--- config.mk ---
export PLATFORM = ihp-sg13g2
export DESIGN_NAME = ifetch_unit
export DESIGN_NICKNAME = d
export VERILOG_FILES = /design/src/rtl/ifetch_unit.sv
export SDC_FILE = /design/constraint.sdc
export NUM_CORES = 1
export LEC_CHECK = 0
export BUFFER_PORTS_ARGS = -buffer_cell sg13g2_buf_2
export CAP_MARGIN = 20
export CORE_MARGIN = 24
export CORE_UTILIZATION = 50
export CTS_BUF_LIST = sg13g2_buf_16
export CTS_CLUSTER_SIZE = 8
export DETAILED_ROUTE_END_ITERATION = 10
export MAX_ROUTING_LAYER = Metal4
export PLACE_DENSITY = 0.8
export RECOVER_POWER = 50
export SLEW_MARGIN = 20
export SYNTH_ARGS = -nofsm -noshare
export SYNTH_HDL_FRONTEND = slang
export SYNTH_SLANG_ARGS = --single-unit
--- constraint.sdc ---
create_clock -name clk -period 2.3 [get_ports clk]
set_input_delay 0.23 -clock clk [delete_from_list [all_inputs] [get_ports clk]]
set_output_delay 0.23 -clock clk [all_outputs]
set_load 0.1 [all_outputs]
--- src/rtl/ifetch_unit.sv ---
// Instruction-fetch stage: one outstanding request to a variable-latency imem,
// valid/ready output with a single skid entry, redirect flush and fetch timeout.
module ifetch_unit #(
  parameter int ADDR_W  = 32,
  parameter int DATA_W  = 32,
  parameter int TIMEOUT = 255
) (
  input  logic              clk,
  input  logic              reset,
  input  logic [ADDR_W-1:0] pcvalue,
  input  logic              flush,
  output logic              imem_req,
  output logic [ADDR_W-1:0] imem_addr,
  input  logic              imem_ack,
  input  logic [DATA_W-1:0] imem_rdata,
  output logic [DATA_W-1:0] inst,
  output logic [ADDR_W-1:0] inst_pc,
  output logic              inst_valid,
  input  logic              inst_ready,
  output logic              pc_stall,
  output logic              fetch_err,
  output logic [ADDR_W-1:0] err_addr
);

  localparam int CNT_W = $clog2(TIMEOUT + 1);
  localparam logic [CNT_W-1:0] CNT_MAX = CNT_W'(TIMEOUT);

  typedef enum logic [2:0] {IDLE, REQ, WAIT, DROP, HOLD, ERR} state_t;

  state_t              state_reg, state_next;
  logic [CNT_W-1:0]    cnt_reg, cnt_next, cnt_inc;
  logic [ADDR_W-1:0]   addr_reg, addr_next;
  logic [DATA_W-1:0]   inst_reg, inst_next;
  logic [ADDR_W-1:0]   inst_pc_reg, inst_pc_next;
  logic                inst_valid_reg, inst_valid_next;
  logic [DATA_W-1:0]   skid_data_reg, skid_data_next;
  logic [ADDR_W-1:0]   skid_pc_reg, skid_pc_next;
  logic                fetch_err_reg, fetch_err_next;
  logic [ADDR_W-1:0]   err_addr_reg, err_addr_next;
  logic                req_c, stall_c, flush_act, slot_free, expired;

  always_ff @(posedge clk or negedge reset) begin
    if (!reset) begin
      state_reg      <= IDLE;
      cnt_reg        <= '0;
      addr_reg       <= '0;
      inst_reg       <= '0;
      inst_pc_reg    <= '0;
      inst_valid_reg <= 1'b0;
      skid_data_reg  <= '0;
      skid_pc_reg    <= '0;
      fetch_err_reg  <= 1'b0;
      err_addr_reg   <= '0;
    end else begin
      state_reg      <= state_next;
      cnt_reg        <= cnt_next;
      addr_reg       <= addr_next;
      inst_reg       <= inst_next;
      inst_pc_reg    <= inst_pc_next;
      inst_valid_reg <= inst_valid_next;
      skid_data_reg  <= skid_data_next;
      skid_pc_reg    <= skid_pc_next;
      fetch_err_reg  <= fetch_err_next;
      err_addr_reg   <= err_addr_next;
    end
  end

  always_comb begin
    state_next      = state_reg;
    cnt_next        = cnt_reg;
    addr_next       = addr_reg;
    inst_next       = inst_reg;
    inst_pc_next    = inst_pc_reg;
    inst_valid_next = inst_valid_reg;
    skid_data_next  = skid_data_reg;
    skid_pc_next    = skid_pc_reg;
    fetch_err_next  = fetch_err_reg;
    err_addr_next   = err_addr_reg;
    req_c           = 1'b0;
    stall_c         = 1'b1;

    // ERR ignores redirects; reset also keeps the PC register held
    flush_act = flush & reset & (state_reg != ERR);
    slot_free = ~inst_valid_reg | inst_ready;
    cnt_inc   = (cnt_reg == CNT_MAX) ? cnt_reg : cnt_reg + CNT_W'(1);
    expired   = (cnt_inc == CNT_MAX);

    if (inst_valid_reg && inst_ready) inst_valid_next = 1'b0;

    unique case (state_reg)
      IDLE: state_next = REQ;
      REQ: begin
        if (pcvalue[1:0] != 2'b00) begin
          if (!flush_act) begin
            fetch_err_next = 1'b1;
            err_addr_next  = pcvalue;
            state_next     = ERR;
          end
        end else begin
          req_c      = 1'b1;
          addr_next  = pcvalue;
          cnt_next   = '0;
          state_next = flush_act ? DROP : WAIT;
        end
      end
      WAIT: begin
        if (imem_ack) begin
          if (flush_act) begin
            state_next = REQ;
          end else if (slot_free) begin
            inst_next       = imem_rdata;
            inst_pc_next    = addr_reg;
            inst_valid_next = 1'b1;
            stall_c         = 1'b0;
            state_next      = REQ;
          end else begin
            skid_data_next = imem_rdata;
            skid_pc_next   = addr_reg;
            state_next     = HOLD;
          end
        end else begin
          cnt_next = cnt_inc;
          if (expired) begin
            // a redirect makes the lost fetch irrelevant, so no error then
            if (flush_act) begin
              state_next = REQ;
            end else begin
              fetch_err_next = 1'b1;
              err_addr_next  = addr_reg;
              state_next     = ERR;
            end
          end else if (flush_act) begin
            state_next = DROP;
          end
        end
      end
      DROP: begin
        cnt_next = cnt_inc;
        if (imem_ack || expired) state_next = REQ;
      end
      HOLD: begin
        if (flush_act) begin
          state_next = REQ;
        end else if (inst_valid_reg && inst_ready) begin
          inst_next       = skid_data_reg;
          inst_pc_next    = skid_pc_reg;
          inst_valid_next = 1'b1;
          stall_c         = 1'b0;
          state_next      = REQ;
        end
      end
      ERR: state_next = ERR;
      default: state_next = IDLE;
    endcase

    if (flush_act) begin
      inst_valid_next = 1'b0;
      stall_c         = 1'b0;
    end
  end

  assign imem_req   = req_c;
  assign imem_addr  = req_c ? pcvalue : '0;
  assign pc_stall   = stall_c;
  assign inst       = inst_reg;
  assign inst_pc    = inst_pc_reg;
  assign inst_valid = inst_valid_reg;
  assign fetch_err  = fetch_err_reg;
  assign err_addr   = err_addr_reg;

endmodule

=== Yosys cells after proc, flatten, opt, wreduce, memory -nomap -nowiden ===
Index checks and enable logic that the tools add are counted.

* Equality and inequality tests: 22
* Multiplexer cells: 54
* Add/sub/neg operators: 1
* Bitwise operators: 7
* Reductions and logical operators: 14

{| class="wikitable"
|+ Operators with widths
! cell !! number
|-
| $mux W32 || 16
|-
| $pmux W32 S2 || 3
|-
| $mux W3 || 11
|-
| $mux W8 || 3
|-
| $pmux W8 S3 || 1
|-
| $ne A2 B2 Y1 const B || 11
|-
| $pmux W3 S6 || 1
|-
| $eq A8 B8 Y1 const B || 2
|-
| $mux W1 || 16
|-
| $reduce_and A4 Y1 || 3
|-
| $reduce_and A6 Y1 || 2
|-
| $ne A3 B3 Y1 const B || 3
|-
| $add A8 B1 Y8 const B || 1
|-
| $eq A3 B2 Y1 const B || 2
|-
| $eq A3 B3 Y1 const B || 2
|-
| $pmux W1 S2 || 3
|-
| $reduce_bool A2 Y1 || 3
|-
| $ne A4 B4 Y1 const B || 1
|-
| $not A1 Y1 || 4
|-
| $eq A3 B1 Y1 const B || 1
|-
| $logic_not A3 Y1 || 1
|-
| $reduce_and A3 Y1 || 1
|-
| $reduce_bool A3 Y1 || 1
|-
| $and A1 B1 Y1 || 2
|-
| other kinds (4) || 4
|}

* Output and inout port bits: 132
* Input port bits: 69
* Logic and storage cells: 108
* Flip-flop bits (word level): 205

=== Depth between registers and ports, before layout ===
Gate-level depths: netlist (run 1).

* Depth after elaboration: 6
* Depth in mapped cells: 9

=== Worst setup path after synthesis (run 1) ===
Ideal clock, no wire load.

* Path kind: register -> output
* Start: register state_reg[0]
* End: output imem_addr[25]
* Buffers on the path: 4
* Stages on the path, launching flop included: 8
* Slack: 681 ps
* Required time: 2070 ps
* Data arrival time: 1389 ps
* Path through: dfrbpq_1 buf_8 nor2b_2 and2_1 buf_1 buf_2 buf_2 and2_1

* Cells in the longest elaborated chain, start to end: 3

{| class="wikitable"
|+ RTL lines
! item !! line !! source
|-
| from (decl) || 30 || <nowiki>state_t state_reg, state_next;</nowiki>
|-
| from (signal assigned) || 55 || <nowiki>state_reg <= state_next;</nowiki>
|-
| $eq A3 B1 Y1 || 90 || <nowiki>unique case (state_reg)</nowiki>
|-
| $mux W1 || 90 ||
|-
| named net imem_req || 12 || <nowiki>output logic imem_req,</nowiki>
|-
| $mux W32 || 163 || <nowiki>assign imem_addr = req_c ? pcvalue : '0;</nowiki>
|-
| to (decl) || 13 || <nowiki>output logic [ADDR_W-1:0] imem_addr,</nowiki>
|}

The timed path passes the listed nets, and every way through them passes these cells.

=== Worst setup path after layout (run 1) ===
* Start: register state_reg[0]
* End: output imem_addr[5]

* Cells in the longest elaborated chain, start to end: 3

{| class="wikitable"
|+ RTL lines
! item !! line
|-
| $eq A3 B1 Y1 || 90
|-
| $mux W1 || 90
|-
| $mux W32 || 163
|}

No other way between the ends.

==> impl_results.md, run 1 <==
- Status: complete, no violations
- Number of global-route vias before repair: 6711
- Post-layout min period: 1.970 ns
- Crit path launch: state_reg[0]$_DFFE_PN0P_
- Sequential-to-total area share from yosys stat: 0.5846
- Power density cells: 649.7 nW/um^2
- Arrival @ worst endpoint: 1.74 ns
- Setup repair bufs after CTS: 0
- Tot GR Track Use: 0.1090
- Clk root buf: buf_16
- DP HPWL: 26160 um
- Unrepaired setup endpoints after global routing: no
- Most frequent CP cell: buf_1
- Initial antenna violation count: 0
- Global placer's final weighted congestion: 0.7240
- Post-synthesis average cell area: 23.50 sq um
- # rows: 48
- Tapcells: 0
- Routed WL: 33010 um
- Post-Syn Instances: 731
- Synth top cells by count: mux2_1 (222), dfrbpq_1 (205), o21ai_1 (41)
- DRC: 0
- Setup TNS: 0 ns
- Slowest-stage cell, CP: dfrbpq_1
- Largest area contributor in the netlist: dfrbpq_1
- Kind of critical path: register to output pin
- # H-tree levels: 2
- First-pass GRT wire length: 49990 um
- Worst Reg2Reg Path Length in Cells: 8
- Via Count: 6243
- Post-CTS sizing: 0
- Core Area: 33620 sq um
- Die area: 54450 sq um
- Main flop type after synthesis: dfrbpq_1
- R2r endpoint: inst[14]$_DFFE_PN0P_
- Slew @ Worst Pin: 0.5827 ns
- Final Hold Fails: 0
- FILL cells: 1685
- Fin crit share: 0.8564
- Max Slew Vio Count: 0
- Reg2reg start: state_reg[2]$_DFFE_PN0P_
- Initial Utilization: 0.5110
- Avg WL per Cell: 32.72 um
- Yosys cell types: 29
- Drt via density: 6.187
- Worst-Skew Late Latency: 0.24 ns
- Crit path launch type: register
- CTS Buf Count: 31
- Final antenna-violating net count: 0
- Cell Area, Synth: 17180 sq um
- CTS tree: done
- Final Core Density: 0.6001
- Max-cap violations: 0
- IO buf count: 198
- CP max stage delay: 0.25 ns
- First-pass DRT Iterations: 4
- Hold Buf Count CTS: 0
- Clock skew: 0.005170 ns
- Rel. slew slack: 0.7676
- Min-delay worst type: primary input to register
- 1st-iter DRT viols: 329
- Die width: 233.4 um
- Layout Nets: 1077
- CP Capture Point: imem_addr[5]
- Yosys top cell area share: 0.5846
- Worst EP required: 2.07 ns
- Chip height: 233.4 um
- Most numerous cell in the Yosys netlist: mux2_1
- Max-fanout violation count: 0
- Clock sink count: 205
- Synth-to-Final Area Change: 17.43%
- Crit path max fanout: 8
- Largest net degree at the start of global routing: 9
- Clk slew on worst S/H paths: 0.03 ns
- ANT cells: 0
- P_leak: 983.6 nW
- Share of layout cells above drive strength 1: 0.1407
- CTS max path bufs: 3
- Grt ovf: 0
- Worst-path cell chain: nor2b_2 > and2_1 > buf_1 > buf_1 > buf_1 > and2_1 > buf_2
- Number of synthesized register bits: 205
- Highest clock rate: 507.7 MHz
- Yosys warning total: 1
- R2R setup slack: 0.56 ns
- # setup viols final: 0
- Largest cells by area after synthesis: dfrbpq_1 (58%), mux2_1 (23%), a22oi_1 (2.3%)
- CP Capture Type: output pin
- I/O Pins: 201
- Worst VDD drop: 6.998 mV
worst max-delay path: cells and delay by family, from the launching register on:
kind | cells | cell delay (ns)
buffers and inverters | 4 | 0.74
and+or+nand+nor | 3 | 0.50
DFF | 1 | 0.25
how the worst min path moves through the flow:
stage	start	end	slack, ns	cells after the start
floorplan	cnt_reg[4]$_DFFE_PN0P_	cnt_reg[4]$_DFFE_PN0P_	0.27	2
detailed placement	err_addr[16]$_DFFE_PN0P_	err_addr[16]$_DFFE_PN0P_	0.29	2
CTS	imem_rdata[21]	skid_data_reg[21]$_DFFE_PN0P_	0.17	2
global route	imem_rdata[10]	skid_data_reg[10]$_DFFE_PN0P_	0.16	2
finish	imem_rdata[21]	skid_data_reg[21]$_DFFE_PN0P_	0.19	2
global placement	fetch_err$_DFFE_PN0P_	fetch_err$_DFFE_PN0P_	0.28	1
per-stage QoR:
stage	hold slack [ns]	worst slack (ns)	cells	instance area [sq um]	total power, W
floorplan	0.2686	0.6809	732	17190	0.009386
global placement	0.2762	0.6417	975	18860	0.01014
detailed placement	0.2886	0.5396	975	18860	0.01020
CTS	0.1658	0.3601	1009	20360	0.01331
global route	0.1624	0.1380	1009	20170	0.01353
finish	0.1894	0.3303	1009	20170	0.01311
logic make-up (layout without fill, tap and decap cells):
group,Yosys count,after routing,synth area share
other,1,2,0.0004225
muxes,222,222,0.2345
and+or+nand+nor,114,114,0.06211
DFF,205,205,0.5846
AOI/OAI and AO/OA,97,97,0.05696
buffers and inverters,92,369,0.06137
layout by cell type (no fill, tap or decap), drive strengths merged:
| cell | instances |
|---|---|
| nand4 | 3 |
| dfrbpq | 205 |
| nor2 | 6 |
| a22oi | 36 |
| inv | 41 |
| mux2 | 222 |
| a221oi | 2 |
| nor2b | 8 |
| nand3 | 5 |
| nand2b | 41 |
| nor3 | 3 |
| o21ai | 41 |
| tielo | 2 |
| a21o | 5 |
| nand2 | 7 |
| a21oi | 13 |
| buf | 328 |
| or2 | 2 |
| and2 | 35 |
| and4 | 4 |
layer usage:
layer   routed length (um)  vias up  GRT usage
Metal5                   0        -          -
Metal4                 509        0          0
Metal3               15190       91     0.1285
Metal2               17310     2889     0.1931
Metal1                   -     3263          -
where the power goes:
group / switching (W) / internal [W]
Sequential: 0.000387 / 0.00597
Combinational: 0.00270 / 0.000938
Clock: 0.00102 / 0.00209
Total: 0.00411 / 0.00900
area by class of cell:
class | instances | area [sq um] | share of cell area
Clock inverter | 1 | 10.89 | 0.0005397
Inverter | 40 | 217.7 | 0.01079
Clock buffer | 33 | 1497 | 0.07420
Sequential cell | 205 | 10040 | 0.4978
Timing Repair Buffer | 295 | 2326 | 0.1153
Tie cell | 2 | 14.52 | 0.0007196
Multi-Input combinational cell | 433 | 6064 | 0.3006
(Power assumes the default switching activity.)
==> run 2, diff against run 1 <==
--- a/config.mk
+++ b/config.mk
@@ -13,9 +13,8 @@
 export CTS_CLUSTER_SIZE = 8
 export DETAILED_ROUTE_END_ITERATION = 10
 export MAX_ROUTING_LAYER = Metal4
-export PLACE_DENSITY = 0.8
+export PLACE_DENSITY = 0.83
 export RECOVER_POWER = 50
-export SLEW_MARGIN = 20
 export SYNTH_ARGS = -nofsm -noshare
 export SYNTH_HDL_FRONTEND = slang
 export SYNTH_SLANG_ARGS = --single-unit
==> constraint.sdc (replaced) <==
create_clock -name clk -period 1.65 [get_ports clk]
set_input_delay 0.165 -clock clk [delete_from_list [all_inputs] [get_ports clk]]
set_output_delay 0.165 -clock clk [all_outputs]
set_load 0.02 [all_outputs]
==> run 2 against run 1 <==
Net effect: clock skew up 0.0010 ns; sequential power is 40% higher; register-to-register slack got worse by 0.40 ns; clock power is 39% higher; sequential share of layout area fell by 0.52 points; critical path depth decreased by 1; global-route usage up 0.25 points; flip-flop and latch count did not move; die area unchanged; via count grew 0.30%; critical endpoint is now imem_addr[10]; final area rose by 1.1%; largest power group unchanged; clock-buffer cell count is the same.
==> impl_results.md, run 2 (synthesized netlist as in run 1, its figures left out) <==
- R2r endpoint: skid_pc_reg[18]$_DFFE_PN0P_
- GR Util Metal4: 0.001761 (+0.001761)
- Tot GR Track Use: 0.1115 (+0.002516)
- CTS Buf Count: 31 (unchanged)
- Most common cell after layout, fill and taps aside: mux2_1
- ANT cells: 0 (unchanged)
- DRC: 0 (unchanged)
- Final Hold Fails: 0 (unchanged)
- Routed WL: 33810 um (+2.4%)
- Tapcells: 0 (unchanged)
- Worst EP required: 1.48 ns (-0.59 ns)
- Fin crit share: 0.9257
- Storage element area: 10040 sq um (unchanged)
- Post-layout min period: 1.527 ns
- Avg WL per Cell: 32.98 um (+0.80%)
- CTS tree: done
- DP HPWL: 26950 um (+3.0%)
- Slowest-stage cell, CP: dfrbpq_1
- Global placer's final weighted congestion: 0.7100 (-1.9%)
- Multi-input gate area: 6071 sq um (+0.12%)
- Crit path buf inv count: 3 (-1)
- Worst Reg2Reg Path Length in Cells: 7 (-1)
- Crit path launch: state_reg[0]$_DFFE_PN0P_
- FILL cells: 1636 (-2.9%)
- Worst VDD drop: 14.05 mV (+100%)
- GRT busiest layer: Metal2
- I/O Pins: 201 (unchanged)
- Metal4 wire length: 521 um (+2.4%)
- CP Capture Type: output pin
- First-pass DRT Iterations: 4 (unchanged)
- Number of global-route vias before repair: 6891 (+2.7%)
- Fin cells: 1025 (+1.6%)
- Max-cap violations: 0 (unchanged)
- # H-tree levels: 2 (unchanged)
- Worst-Skew Late Latency: 0.25 ns (about the same)
- Via Count: 6262 (+0.30%)
- Clock sink count: 205 (unchanged)
- Min-delay worst type: primary input to register
- Slew @ Worst Pin: 0.3170 ns (-0.2658 ns)
- Initial Utilization: 0.5110 (unchanged)
- Most frequent cells in the layout: mux2_1 (222), dfrbpq_1 (205), buf_1 (191)
- Clk root buf: buf_16
- # setup viols final: 0 (unchanged)
- CP Capture Point: imem_addr[10]
- 1st-iter DRT viols: 308 (-6.4%)
- Rel. slew slack: 0.8736 (+0.1060)
- Drt via density: 6.109 (-1.3%)
- # rows: 48 (unchanged)
- Core Area: 33620 sq um (unchanged)
- Power density cells: 787.9 nW/um^2 (+21%)
- Die width: 233.4 um (unchanged)
- WL Metal2: 17640 um (+1.9%)
- IO buf count: 198 (unchanged)
- Max-fanout violation count: 0 (unchanged)
- Most frequent CP cell: buf_2
- Chip height: 233.4 um (unchanged)
- Kind of critical path: register to output pin
- Synth-to-Final Area Change: 18.66%
- Clk slew on worst S/H paths: 0.02 ns (about the same)
- Share of layout cells above drive strength 1: 0.1580 (+0.01732)
- Metal3 usage: 0.1328 (+0.004261)
- Highest clock rate: 654.7 MHz
- Setup TNS: 0 ns (unchanged)
- Clock skew: 0.006209 ns (+0.001040 ns)
- CTS max path bufs: 3 (unchanged)
- Placed Cells: 991 (+1.6%)
- Crit path launch type: register
- Status: complete, no violations
- Final antenna-violating net count: 0 (unchanged)
- Arrival @ worst endpoint: 1.36 ns (-0.38 ns)
- Metal3 WL post-DR: 15650 um (+3.0%)
- Worst-path cell chain: nor2b_2 > and2_2 > buf_8 > buf_2 > and2_1 > buf_2
- R2R setup slack: 0.16 ns (-0.40 ns)
- Reg2reg start: state_reg[0]$_DFFE_PN0P_
- Crit path max fanout: 8 (unchanged)
- Die area: 54450 sq um (unchanged)
- Initial antenna violation count: 0 (unchanged)
- Layout Nets: 1093 (+1.5%)
- CP max stage delay: 0.24 ns (about the same)
- P_leak: 984.8 nW (+0.12%)
- First-pass GRT wire length: 50770 um (+1.6%)
- Max Slew Vio Count: 0 (unchanged)
- GRT Metal2 Usage: 0.1941 (+0.001041)
- Unrepaired setup endpoints after global routing: no
- Largest net degree at the start of global routing: 9 (unchanged)
- Critical path depth in cells: 6 (-1)
- WHS: 0.1213 ns (-0.06815 ns)
- CP top delay family: simple AND/OR/NAND/NOR gates
- Grt ovf: 0 (unchanged)
==> run 2: changes by cell type in the layout (fill, tap and decap cells not counted) <==
cell	previous run	this run
and2_1	35	34
nand2b_2	1	2
buf_4	0	5
nand2b_1	40	39
and2_2	0	1
buf_2	102	113
buf_1	193	191
buf_8	0	2
==> run 2: how the worst min path moves through the flow <==
stage	slack, ns	endpoint	startpoint	cells after the start
after CTS	0.09	skid_data_reg[7]$_DFFE_PN0P_	imem_rdata[7]	2
after global placement	0.27	fetch_err$_DFFE_PN0P_	fetch_err$_DFFE_PN0P_	1
after floorplan	0.26	addr_reg[0]$_DFFE_PN0P_	reset	0
after detailed placement	0.29	err_addr[27]$_DFFE_PN0P_	err_addr[27]$_DFFE_PN0P_	2
after global routing	0.1	skid_data_reg[7]$_DFFE_PN0P_	imem_rdata[7]	2
final	0.12	skid_data_reg[7]$_DFFE_PN0P_	imem_rdata[7]	2
==> run 2: area by class of cell <==
cell class / count / area share
flip-flops and latches: 205 / 0.4927
repair buffers: 311 / 0.1242
multi-input cells: 433 / 0.2978
inverters: 40 / 0.01068
clock buffers: 33 / 0.07343
clock inverters: 1 / 0.0005340
tie cells: 2 / 0.0007121
==> run 2: worst register-to-register path: cells and delay by family (launching register included) <==
| family | cells | stage delay, ns |
|---|---|---|
| multiplexers | 1 | 0.16 |
| AND/OR/NAND/NOR | 2 | 0.37 |
| AO/OA/AOI/OAI | 1 | 0.16 |
| buffers and inverters | 3 | 0.44 |
| flip-flops | 1 | 0.24 |
==> run 2: power breakdown <==
part           internal (W)  switching [W]
Clock               0.00291        0.00141
Sequential          0.00833       0.000565
Combinational       0.00135        0.00149
Total                0.0126        0.00347
==> run 2: stage by stage <==
stage / setup slack (ns) / instance area, sq um / power, W / util
after global placement: 0.2430 / 19070 / 0.01191 / 0.5671
after floorplan: 0.4713 / 17190 / 0.01078 / -
after CTS: 0.001739 / 20570 / 0.01635 / 0.6120
final: 0.1225 / 20380 / 0.01606 / 0.6064
after detailed placement: 0.1833 / 19070 / 0.01200 / 0.5671
after global routing: 0.001232 / 20380 / 0.01668 / 0.6064
==> run 2: per-layer routing <==
layer | vias to the layer above | part of all wire
Metal5 | - | 0
Metal4 | 0 | 0.015
Metal3 | 79 | 0.46
Metal2 | 2878 | 0.52
Metal1 | 3305 | -
==> run 2: what timing repair did <==
item | CTS | global route
hold buffers | 0 | 0
gates resized for setup | 0 | 1
setup buffers | 0 | 0
hold endpoints to repair | 0 | 0
endpoints found under the setup margin | 0 | 28
==> run 3, diff against run 2 <==
--- a/config.mk
+++ b/config.mk
@@ -15,6 +15,7 @@
 export MAX_ROUTING_LAYER = Metal4
 export PLACE_DENSITY = 0.83
 export RECOVER_POWER = 50
+export SETUP_SLACK_MARGIN = 0.4
 export SYNTH_ARGS = -nofsm -noshare
 export SYNTH_HDL_FRONTEND = slang
 export SYNTH_SLANG_ARGS = --single-unit
==> run 3 against run 2 <==
Net effect: core utilization is 6.8 points higher; first-iteration DRC count is 42% higher; sequential power about the same; combinational power rose by 20%; worst hold slack got worse by 0.0016 ns; final area increased by 11%; register-to-register slack improved by 0.13 ns; clock power is essentially flat; routed wire length is 11% higher; via count is 8.8% higher; final cell count is 6.8% higher; critical path type unchanged; highest routed layer unchanged.
==> impl_results.md, run 3 (synthesized netlist as in run 1, its figures left out) <==
- Status: complete, no violations
- FILL cells: 1442 (-12%)
- IO buf count: 198 (unchanged)
- Final Core Density: 0.6741 (+0.06768)
- Chip height: 233.4 um (unchanged)
- Max-fanout violation count: 0 (unchanged)
- DP HPWL: 26950 um (unchanged)
- Clk root buf: buf_16
- Clock sink count: 205 (unchanged)
- CP top delay family: simple AND/OR/NAND/NOR gates
- Power density cells: 735.7 nW/um^2 (-6.6%)
- Tapcells: 0 (unchanged)
- Core Area: 33620 sq um (unchanged)
- Final Hold Fails: 0 (unchanged)
- Clock skew: 0.006290 ns (+0.00008113 ns)
- Synth-to-Final Area Change: 31.91%
- Clk slew on worst S/H paths: 0.02 ns (about the same)
- DRC: 0 (unchanged)
- First-pass DRT Iterations: 5 (+1)
- Hold Buf Count CTS: 0 (unchanged)
- 1st-iter DRT viols: 438 (+42%)
- # H-tree levels: 2 (unchanged)
- CP Capture Type: output pin
- Setup TNS: 0 ns (unchanged)
- Most frequent CP cell: and2_1
- P_leak: 911.5 nW (-7.4%)
- Most common cell after layout, fill and taps aside: mux2_1
- Initial Utilization: 0.5110 (unchanged)
- CTS max path bufs: 3 (unchanged)
- Unrepaired setup endpoints after global routing: yes
- I/O Pins: 201 (unchanged)
- ANT cells: 0 (unchanged)
- Worst-path cell chain: nor2b_2 > and2_1 > buf_1 > buf_8 > and2_1 > buf_2
- Slowest-stage cell, CP: dfrbpq_1
- Fin crit share: 0.8549 (-0.07082)
- First-pass GRT wire length: 51790 um (+2.0%)
- Worst EP required: 1.48 ns (about the same)
- Tot GR Track Use: 0.1139 (+0.002321)
- Most frequent cells in the layout: mux2_1 (222), dfrbpq_1 (203), buf_1 (196)
- CTS tree: done
- Slew @ Worst Pin: 0.3212 ns (+0.004290 ns)
- Final antenna-violating net count: 0 (unchanged)
- Max-cap violations: 0 (unchanged)
- Worst VDD drop: 14.07 mV (+0.13%)
- CTS Buf Count: 31 (unchanged)
- CP max stage delay: 0.21 ns (-0.03 ns)
- Die area: 54450 sq um (unchanged)
- Grt ovf: 0 (unchanged)
- Crit path max fanout: 5 (-3)
- Share of layout cells above drive strength 1: 0.2146 (+0.05656)
- Arrival @ worst endpoint: 1.25 ns (-0.11 ns)
- # rows: 48 (unchanged)
- Via Count: 6814 (+8.8%)
- Layout Nets: 1163 (+6.4%)
- Max Slew Vio Count: 0 (unchanged)
- Rel. slew slack: 0.8719 (-0.001711)
- Avg WL per Cell: 34.25 um (+3.8%)
- Drt via density: 6.223 (+1.9%)
- Post-layout min period: 1.411 ns (-0.1168 ns)
- Routed WL: 37500 um (+11%)
- Crit path buf inv count: 3 (unchanged)
- Die width: 233.4 um (unchanged)
- Crit path launch type: register
- Kind of critical path: register to output pin
- Global placer's final weighted congestion: 0.7100 (unchanged)
- Initial antenna violation count: 0 (unchanged)
- Highest clock rate: 708.9 MHz (+8.3%)
- # setup viols final: 0 (unchanged)
- Min-delay worst type: primary input to register
- Largest net degree at the start of global routing: 9 (unchanged)
- Number of global-route vias before repair: 6992 (+1.5%)
- Worst-Skew Late Latency: 0.25 ns (about the same)
==> run 3: changes by cell type in the layout (fill, tap and decap cells not counted), sizes merged <==
cell	change
buf	+70
==> run 3: what timing repair did <==
item / 4_1_cts / 5_1_grt
gates cloned: 0 / 0
gates resized for setup: 80 / 125
setup endpoints to repair: 206 / 187
setup buffers: 21 / 49
pin swaps: 19 / 24
==> run 3: power breakdown <==
group / switching (W) / total (W) / internal, W
Combinational: 0.00164 / 0.00340 / 0.00176
Sequential: 0.000585 / 0.00891 / 0.00833
Clock: 0.00144 / 0.00435 / 0.00291
Total: 0.00367 / 0.0167 / 0.0130
==> run 3: path summary, 6_finish.rpt <==
| kind | depth (start not counted) | slack [ns] | startpoint | endpoint |
|---|---|---|---|---|
| setup / recovery | 6 | 0.24 | state_reg[0]$_DFFE_PN0P_ | imem_addr[23] |
| hold / removal | 2 | 0.12 | imem_rdata[14] | skid_data_reg[14]$_DFFE_PN0P_ |
| setup reg to reg | 9 | 0.29 | state_reg[0]$_DFFE_PN0P_ | skid_data_reg[31]$_DFFE_PN0P_ |
| hold reg to reg | 2 | 0.30 | err_addr[2]$_DFFE_PN0P_ | err_addr[2]$_DFFE_PN0P_ |
| max in group asynchronous | 5 | 0.41 | reset | err_addr[6]$_DFFE_PN0P_ |
| min in group asynchronous | 1 | 0.26 | reset | skid_data_reg[0]$_DFFE_PN0P_ |
==> run 3: area by class of cell <==
class	count	area [sq um]	area share
Clock buffer	33	1497	0.06606
Multi-Input combinational cell	433	6096	0.2690
Inverter	40	217.7	0.009608
Timing Repair Buffer	381	4777	0.2108
Tie cell	2	14.52	0.0006406
Sequential cell	205	10050	0.4433
Clock inverter	1	10.89	0.0004804
==> run 3: layer usage <==
metal	track usage	vias to the layer above	share of wire	wire, um
Metal4	0.002402	0	0.026	963
Metal5	-	-	0	0
Metal1	-	3457	-	-
Metal2	0.1993	3187	0.54	20330
Metal3	0.1342	170	0.43	16210
==> run 3: per-stage QoR <==
| stage | cell area (sq um) | std cells | setup WS [ns] | total power, W | hold slack (ns) |
|---|---|---|---|---|---|
| global placement | 19070 | 991 | 0.2430 | 0.01191 | 0.2739 |
| global route | 22660 | 1095 | 0.1400 | 0.01728 | 0.09263 |
| finish | 22660 | 1095 | 0.2394 | 0.01667 | 0.1197 |
| CTS | 21300 | 1046 | 0.3282 | 0.01651 | 0.09476 |
| floorplan | 17190 | 732 | 0.4713 | 0.01078 | 0.2620 |
| detailed placement | 19070 | 991 | 0.1833 | 0.01200 | 0.2869 |
